[src/rtl/fifo_rd_packer.sv]
// Read-domain packer: pops narrow FIFO words and packs RATIO of them
// into one wide valid/ready beat; flush closes a partial beat as last.
module fifo_rd_packer #(
   parameter int DSIZE = 8,
   parameter int RATIO = 4
) (
   input  logic                     rclk,
   input  logic                     rrst_n,
   input  logic [DSIZE-1:0]         rdata,
   input  logic                     rempty,
   output logic                     rinc,
   input  logic                     flush,
   output logic [DSIZE*RATIO-1:0]   m_data,
   output logic [RATIO-1:0]         m_keep,
   output logic                     m_last,
   output logic                     m_valid,
   input  logic                     m_ready,
   output logic                     flush_done
);

   localparam int LW = $clog2(RATIO);
   localparam int CW = LW + 1;
   typedef logic [CW-1:0] cnt_t;
   localparam cnt_t FULL = cnt_t'(RATIO);

   logic [RATIO-1:0][DSIZE-1:0] acc_q, acc_d;
   logic [RATIO-1:0][DSIZE-1:0] m_data_q, m_data_d;
   cnt_t                        cnt_q, cnt_d;
   logic [RATIO-1:0]            m_keep_q, m_keep_d;
   logic                        m_last_q, m_last_d;
   logic                        m_valid_q, m_valid_d;
   logic                        flush_pend_q, flush_pend_d;
   logic                        flush_done_q, flush_done_d;
   logic                        out_free;
   logic                        send;
   logic                        pop;
   logic                        acc_empty;
   logic [RATIO-1:0]            keep;

   always_comb begin
      acc_empty = (cnt_q == '0);
      out_free  = !m_valid_q || m_ready;
      send      = out_free && ((cnt_q == FULL) || (flush_pend_q && !acc_empty));
      pop       = rrst_n && !rempty && !flush_pend_q && ((cnt_q != FULL) || send);

      keep = '0;
      for (int i = 0; i < RATIO; i++) begin
         keep[i] = (cnt_t'(i) < cnt_q);
      end

      acc_d = acc_q;
      cnt_d = cnt_q;
      if (send) begin
         acc_d = '0;
         cnt_d = '0;
      end
      // a pop that coincides with a send starts the next beat in lane 0
      if (pop) begin
         if (send) begin
            acc_d[0] = rdata;
            cnt_d    = cnt_t'(1);
         end else begin
            acc_d[cnt_q[LW-1:0]] = rdata;
            cnt_d                = cnt_q + cnt_t'(1);
         end
      end

      m_data_d  = m_data_q;
      m_keep_d  = m_keep_q;
      m_last_d  = m_last_q;
      m_valid_d = m_valid_q;
      if (send) begin
         for (int i = 0; i < RATIO; i++) begin
            m_data_d[i] = keep[i] ? acc_q[i] : '0;
         end
         m_keep_d  = keep;
         m_last_d  = flush_pend_q;
         m_valid_d = 1'b1;
      end else if (m_ready) begin
         m_valid_d = 1'b0;
      end

      // flushes arriving while one is pending are absorbed
      if (flush_pend_q) begin
         flush_pend_d = !(send || acc_empty);
      end else begin
         flush_pend_d = flush;
      end
      flush_done_d = flush_pend_q && (send || acc_empty);
   end

   always_ff @(posedge rclk or negedge rrst_n) begin
      if (!rrst_n) begin
         acc_q        <= '0;
         cnt_q        <= '0;
         m_data_q     <= '0;
         m_keep_q     <= '0;
         m_last_q     <= 1'b0;
         m_valid_q    <= 1'b0;
         flush_pend_q <= 1'b0;
         flush_done_q <= 1'b0;
      end else begin
         acc_q        <= acc_d;
         cnt_q        <= cnt_d;
         m_data_q     <= m_data_d;
         m_keep_q     <= m_keep_d;
         m_last_q     <= m_last_d;
         m_valid_q    <= m_valid_d;
         flush_pend_q <= flush_pend_d;
         flush_done_q <= flush_done_d;
      end
   end

   assign rinc       = pop;
   assign m_data     = m_data_q;
   assign m_keep     = m_keep_q;
   assign m_last     = m_last_q;
   assign m_valid    = m_valid_q;
   assign flush_done = flush_done_q;

endmodule

[config.mk]
export PLATFORM = asap7
export DESIGN_NAME = fifo_rd_packer
export DESIGN_NICKNAME = d
export VERILOG_FILES = /design/src/rtl/fifo_rd_packer.sv
export SDC_FILE = /design/constraint.sdc
export NUM_CORES = 1
export LEC_CHECK = 0
export ABC_AREA = 1
export ABC_CLOCK_PERIOD_IN_PS = 480
export BUFFER_PORTS_ARGS = -buffer_cell BUFx2_ASAP7_75t_R
export CAP_MARGIN = 10
export CORE_MARGIN = 1.2
export CORE_UTILIZATION = 50
export CORNER = TC
export CTS_CLUSTER_SIZE = 10
export DETAILED_ROUTE_END_ITERATION = 8
export PLACE_DENSITY = 0.72
export REMOVE_ABC_BUFFERS = 1
export SYNTH_ARGS = -nofsm -noshare
export SYNTH_HDL_FRONTEND = slang
export SYNTH_SLANG_ARGS = --single-unit
export TNS_END_PERCENT = 10
[constraint.sdc]
# times in ps, capacitances in fF
create_clock -name rclk -period 480 [get_ports rclk]
set_clock_uncertainty 10 [all_clocks]
set_input_delay 48 -clock rclk [delete_from_list [all_inputs] [get_ports rclk]]
set_output_delay 48 -clock rclk [all_outputs]
set_load 1 [all_outputs]
### Yosys cells after proc, flatten, opt, wreduce, memory -nomap -nowiden

Index checks and enable logic that the tools add are counted.

* flip-flop bits (word level): 75
* input port bits: 13
* logic and storage cells: 59

* add/sub/neg operators: 1
* $lt $le $gt $ge: 6
* equal/unequal tests: 2
* muxes and demuxes: 17
* reduce and logical (&&, ||, !) cells: 19

Operators by type and width (number)
* 32-bit 2-to-1 mux: 2
* 8-bit 2-to-1 mux: 6
* 32-bit bitwise mux: 1
* 24-bit 2-to-1 mux: 1
* 8-bit demux with 2-bit select: 1
* 3-bit 2-to-1 mux: 3
* 1-bit logical AND: 7
* 1-bit by 3-bit less-than comparator with 1-bit output, first input constant: 2
* 2-bit by 3-bit less-than comparator with 1-bit output, first input constant: 2
* 1-bit zero test: 5
* 1-bit logical OR: 4
* 2-bit nonzero test: 2
* 3-bit by 1-bit adder with 3-bit output, second input constant: 1
* 3-bit == test, second input constant: 1
* 3-bit zero test: 1
* 2-bit by 3-bit less-than comparator with 1-bit output, second input constant: 1
* 1-bit 2-to-1 mux: 3
* 3-bit != test, second input constant: 1
* 2-bit by 1-bit >= comparator with 1-bit output, second input constant: 1

### Longest topological paths before layout

Gate-level depths: netlist (run 1).

* depth in word-level cells: 9
* gate-level depth with buffers: 8

### Least setup slack after synthesis (run 1)

OpenSTA, ideal clock, no wires.

* path kind: register to register
* start: register m_valid_q, in the netlist m_valid
* end: register acc_q[1] (netlist bit)
* library setup time: 23.0 ps
* data arrival time: 229.0 ps
* slack: 218.0 ps
* cell stages (with the launch flop): 7
* path buffers: 0
* cell sequence: DFFASRHQNx1 NOR2x1 INVx1 OAI21x1 AOI21x1 NAND2x1 NAND2x1

RTL lines
* from (decl): RTL line 31 `logic m_valid_q, m_valid_d;`
* from (signal assigned): RTL line 108 `m_valid_q <= m_valid_d;`
* to (signal assigned): RTL line 94 `acc_q <= '0;`
* to (signal assigned): RTL line 103 `acc_q <= acc_d;`
* to (decl): RTL line 26 `logic [RATIO-1:0][DSIZE-1:0] acc_q, acc_d;`

### Worst setup path after layout (run 1)

* start: register flush_pend_q
* end: register m_data_q, in the netlist m_data[17]

* longest elaborated chain between the ends: 3

RTL lines
* from (decl): RTL line 32 `logic flush_pend_q, flush_pend_d;`
* from (signal assigned): RTL line 109 `flush_pend_q <= flush_pend_d;`
* 1-bit logical AND: RTL line 43 `send = out_free && ((cnt_q == FULL) || (flush_pend_q && !acc_empty));`
* 1-bit logical OR: RTL line 43
* 1-bit logical AND: RTL line 43
* to (signal assigned): RTL line 105 `m_data_q <= m_data_d;`
* to (decl): RTL line 27 `logic [RATIO-1:0][DSIZE-1:0] m_data_q, m_data_d;`

No other way between the ends.
A chain may end at the register's enable or synchronous reset.

==> flow_summary.yaml, run 1 <==
place:
  hpwl_um: 641
  place_inst: 537
  io_buffer_count: 52
  gp_congestion: 0.523
clocking:
  cts_num_sinks: 75
  ctsHoldBuffers: 4
  cts_max_level: 3
  cts_tree: "done"
  cts_resized: 0
  clockRootBuffer: "BUFx2"
  cts_buffers: 9
  clk_latency_ps: 65
  clk_pin_slew_ps: 35
  cts_setup_buffers: 0
  cts_buffer_depth: 2
timing:
  rsz0062_at_grt: "false"
  max_freq_ghz: 2.82
  slew-limit-headroom_pct: 57.7
  min_period_over_period_pct: 73.9
  max_slew.worst_pin.slew_ps: 135
  slew_viol_final: 0
  post-route-min-period_ps: 355
  setup_viol: 0
  hold_viol_final: 0
finish:
  fin_cells: 558
  drive_gt1_share_pct: 18.9
  num-fill-cells: 538
  multiInputGateArea_sq_um: 18.5
  syn_to_final_growth_pct: 20.0
  register_area_sq_um: 28.4
  diodes: 0
  final_util_pct: 63.2
  final_nets: 495
setup_path:
  path_max_fanout: 47
  cp.arrival_ps: 405
  rrSetupSlack_ps: 125
  crit_path_start_kind: "flip-flop"
  r2r_cells: 6
  critPathKind: "reg2reg"
  worstPathRequired_ps: 531
  startpoint: "flush_pend_q"
  endpoint: "m_data[17]"
  r2r_end: "m_data[17]"
  critPathCaptureType: "flip-flop"
  r2r-start: "flush_pend_q"
yosys:
  synthFlopType: "DFFASRHQNx1"
  synth_area_leaders: "DFFASRHQNx1 55%, NAND2x1 10%, AOI21x1 7.5%"
  synth_top_area_share_pct: 55.3
  synth_area_per_cell_sq_um: 0.146
  syn-cell-area_sq_um: 51.4
  syn_inst: 351
  yosys.area_share.adder_pct: 0
  ys_warn_count: 1
  async_flop_share_pct: 100
  yosys.area_share.simple_pct: 18.1
  yosysTopAreaCell: "DFFASRHQNx1"
  synth_comb_area_leader: "simple AND/OR/NAND/NOR gates"
  synthDistinctLibCells: 20
  synth-seq-cells: 75
  synth_xor_xnor_area_share_pct: 0.312
  synth-compound-area-share_pct: 17.6
  synth_common_cells: "75 x DFFASRHQNx1, 67 x INVx1, 59 x NAND2x1"
  synth-seq-area-share_pct: 55.3
  synthMostInstantiatedCell: "DFFASRHQNx1"
power_and_ir_drop:
  p_leak_nw: 41.4
  p_per_area_nw_per_um2: 10100
  power_w: 0.000624
  vdd_drop_max_mv: 4.26
floorplan:
  fp-row-count: 36
  initial_core_util_pct: 52.7
  io_pins: 53
  core_sq_um: 97.6
  dieArea_sq_um: 157
  fp.dieH_um: 12.5
  die_width_um: 12.5
route:
  drt_pass1_iterations: 3
  ant_nets: 0
  drt_iter0_markers: 98
  wirelength_um: 926
  via_per_inst: 5.84
  vias: 3257
  wl_per_cell_um: 1.66
  drc: 0
grt:
  grt_start_max_net_pins: 76
  grt_pass1_wl_mm: 1.50
  grt_pass1_vias: 3138
  grt_usage_pct: 7.65
  grt.overflow.total: 0
status:
  outcome: "finished clean"
hold_path:
  min_from: "flush"
  hold_path.class: "in2reg"
job:
  maxCapViolations: 0
logic make-up after synthesis:
family | count (synthesis)
XOR/XNOR | 1
AND/OR/NAND/NOR | 104
AO/OA/AOI/OAI | 84
other | 1
buffers and inverters | 86
flip-flops | 75
how the worst min path moves through the flow:
stage              endpoint  slack, ps  depth (start not counted)
2_1_floorplan      acc_q[0]         17                          0
3_3_place_gp      m_keep[0]         45                          1
3_5_place_dp      m_keep[0]         48                          1
4_1_cts           acc_q[29]        0.6                          2
5_1_grt           acc_q[30]        0.5                          2
6_report       flush_pend_q          2                          4
layout by cell type (no fill, tap or decap), types with 3 or more instances in the layout:
cell          n
OAI21x1       6
AO21x1       29
BUFx2        69
INVx1        67
BUFx10        3
NOR2x1       36
TIEHIx1      75
NAND2x1      59
INVx2         4
OAI22x1       8
AOI21x1      33
DFFASRHQNx1  75
OA21x2        8
area by class of cell:
class                           instances  share of cell area [%]
Tie cell                               75                    5.32
Sequential cell                        75                    46.1
Multi-Input combinational cell        189                    30.0
Clock buffer                           15                    2.58
Timing Repair Buffer                   61                    7.47
Inverter                               71                    5.13
Tap cell                               72                    3.40
power by group:
part | leakage, nW | switching [W] | internal (W) | total [W]
clock network | 1.91 | 0.0000602 | 0.0000557 | 0.000116
registers | 11.1 | 0.0000366 | 0.000214 | 0.000251
logic | 28.4 | 0.000162 | 0.0000951 | 0.000257
total | 41.4 | 0.000259 | 0.000365 | 0.000624
worst max-delay path, stage by stage (launching register included):
cell	delay [ps]
DFFASRHQNx1	96
AOI21x1	36
INVx1	16
AOI21x1	55
BUFx6f	61
NOR2x1	23
AO21x1	26
per-layer routing:
| layer | part of all wire [%] | GRT usage (%) | up-vias | wire length, um |
|---|---|---|---|---|
| M7 | 0 | 0 | - | 0 |
| M6 | 0 | 0 | 0 | 0 |
| M5 | 3.3 | 2.43 | 0 | 31 |
| M4 | 11 | 2.49 | 33 | 106 |
| M3 | 49 | 15.3 | 182 | 453 |
| M2 | 36 | 17.3 | 1789 | 336 |
| M1 | - | - | 1253 | - |
state kept, by name (all words and copies together), names as in the netlist:
register      cells
flush_done        1
m_valid           1
acc_q            32
cnt_q             3
m_keep            4
m_data           32
flush_pend_q      1
m_last            1
stage by stage:
step / setup WS [ps] / hold WS, ps / TNS [ps] / cell area [sq um]
after floorplan: -64.1 / 16.8 / -413 / 53.4
after global placement: 146 / 45.3 / 0 / 59.7
after detailed placement: 140 / 47.7 / 0 / 59.7
after CTS: 138 / 0.639 / 0 / 61.6
after global routing: 117 / 0.544 / 0 / 61.7
final: 125 / 2.46 / 0 / 61.7
(Power assumes the default switching activity.)
==> run 2: changes to the inputs <==
Settings changed: ABC_CLOCK_PERIOD_IN_PS 480 to 290, PLACE_DENSITY 0.72 to 0.75.
Clock period 480 ps to 290 ps, I/O delays scaled along.
==> run 2 against run 1 <==
  * Count of clock-buffer cells in the layout decreased by 4
  * Global-route usage increased by 0.15 points
  * Total power increased by 69%
  * Design area increased by 4.4%
  * Highest routed layer unchanged
  * Sequential power increased by 61%
  * Clock power increased by 51%
  * Largest cell class unchanged
==> flow_summary.yaml, run 2 (same netlist as run 1, synthesis figures left out) <==
status:
  outcome: "finished clean"
place:
  place_inst: 547
  gp_congestion: 0.528
  hpwl_um: 648
  dp_slack_ps: 8.03
  io_buffer_count: 52
finish:
  syn_to_final_growth_pct: 25.3
  final_cell_mix: "89 x BUFx2, 75 x DFFASRHQNx1, 75 x TIEHIx1, 67 x INVx1, 59 x NAND2x1"
  drive_gt1_share_pct: 24.5
  diodes: 0
  fin_cells: 594
  final_nets: 530
  final_common_cell: "BUFx2"
setup_path:
  rrSetupSlack_ps: 6
  critPathKind: "reg2reg"
  crit_path_start_kind: "flip-flop"
  r2r-start: "cnt_q[1]"
  worstPathRequired_ps: 328
  r2r_end: "acc_q[28]"
  cp.arrival_ps: 321
  critPathCaptureType: "flip-flop"
  r2r_cells: 6
  path_max_fanout: 32
timing:
  hold_viol_final: 0
  max_slew.worst_pin.slew_ps: 110
  min_period_over_period_pct: 97.8
  setup_viol: 0
  max_freq_ghz: 3.53
  slew-limit-headroom_pct: 65.6
  slew_viol_final: 0
  setup_ws_ps: 6.38
  rsz0062_at_grt: "true"
  hold_slack_ps: 7.99
  post-route-min-period_ps: 284
floorplan:
  fp-row-count: 36
  die_width_um: 12.5
  fp.dieH_um: 12.5
  dieArea_sq_um: 157
  core_sq_um: 97.6
  initial_core_util_pct: 52.7
  io_pins: 53
power_and_ir_drop:
  power_w: 0.00106
  p_leak_nw: 44.8
  vdd_drop_max_mv: 5.13
  p_per_area_nw_per_um2: 16400
grt:
  grt_usage_pct: 7.80
  grt_pass1_wl_mm: 1.55
  grt_start_max_net_pins: 68
  grt_pass1_vias: 3214
  grt.overflow.total: 0
route:
  drt_pass1_iterations: 3
  wirelength_um: 941
  via_per_inst: 5.81
  drt_iter0_markers: 90
  wl_per_cell_um: 1.58
  ant_nets: 0
  vias: 3451
  drc: 0
clocking:
  cts_tree: "done"
  cts_max_level: 3
  cts_num_sinks: 75
  cts_buffer_depth: 2
  clk_pin_slew_ps: 38
  clockRootBuffer: "BUFx2"
  cts_buffers: 9
  clk_latency_ps: 65
job:
  maxCapViolations: 0
hold_path:
  hold_path.class: "in2async"
[run 2: where the power goes]
group | switching (W) | total (W) | internal [W] | leakage, nW
logic | 0.000289 | 0.000479 | 0.000190 | 32.1
clock network | 0.000112 | 0.000175 | 0.0000627 | 1.60
registers | 0.0000496 | 0.000403 | 0.000354 | 11.1
total | 0.000451 | 0.00106 | 0.000606 | 44.8
[run 2: repair_timing]
action,CTS,global route
setup buffers,3,0
resized for setup,0,2
hold buffers,28,0
endpoints found under the hold margin,42,0
pin swaps,1,1
setup endpoints to repair,1,24
[run 2: final cells by class]
class	instances	area (sq um)
Multi-Input combinational cell	189	18.5
Clock inverter	5	0.437
Clock buffer	11	1.01
Sequential cell	75	28.4
Timing Repair Buffer	96	7.46
Tie cell	75	3.28
Tap cell	72	2.10
Inverter	71	3.16
Fill cell	533	33.2
[run 2: how the worst max path moves through the flow]
stage | end | cells past startpoint | from
final | acc_q[28] | 6 | cnt_q[1]
after global routing | rinc | 4 | cnt_q[1]
after CTS | m_data[8] | 6 | cnt_q[1]
after detailed placement | acc_q[24] | 6 | cnt_q[0]
after global placement | acc_q[27] | 6 | cnt_q[0]
after floorplan | cnt_q[1] | 6 | flush_pend_q
[run 2: metal layers]
metal  GRT usage (%)  vias to the layer above  wire length (um)
M7                 0                        -                 0
M6                 0                        0                 0
M5              2.57                        0                31
M4              2.49                       34               103
M3              14.8                      199               442
M2              18.6                     1894               364
M1                 -                     1324                 -
[run 2: metrics by stage]
| step | util (%) | instance area, sq um | TNS, ps |
|---|---|---|---|
| 6_report | 66.0 | 64.4 | 0 |
| 5_1_grt | 66.0 | 64.4 | -24.5 |
| 4_1_cts | 65.9 | 64.4 | 0 |
| 3_5_place_dp | 62.0 | 60.6 | 0 |
| 3_3_place_gp | 62.0 | 60.6 | 0 |
| 2_1_floorplan | - | 53.4 | -10315 |
[run 2: worst max-delay path, stage by stage (launching register included)]
cell and delay (ps):
DFFASRHQNx1 85, AOI21x1 24, INVx1 17, AOI21x1 31, BUFx10 47, AOI21x1 20
OA21x2 24
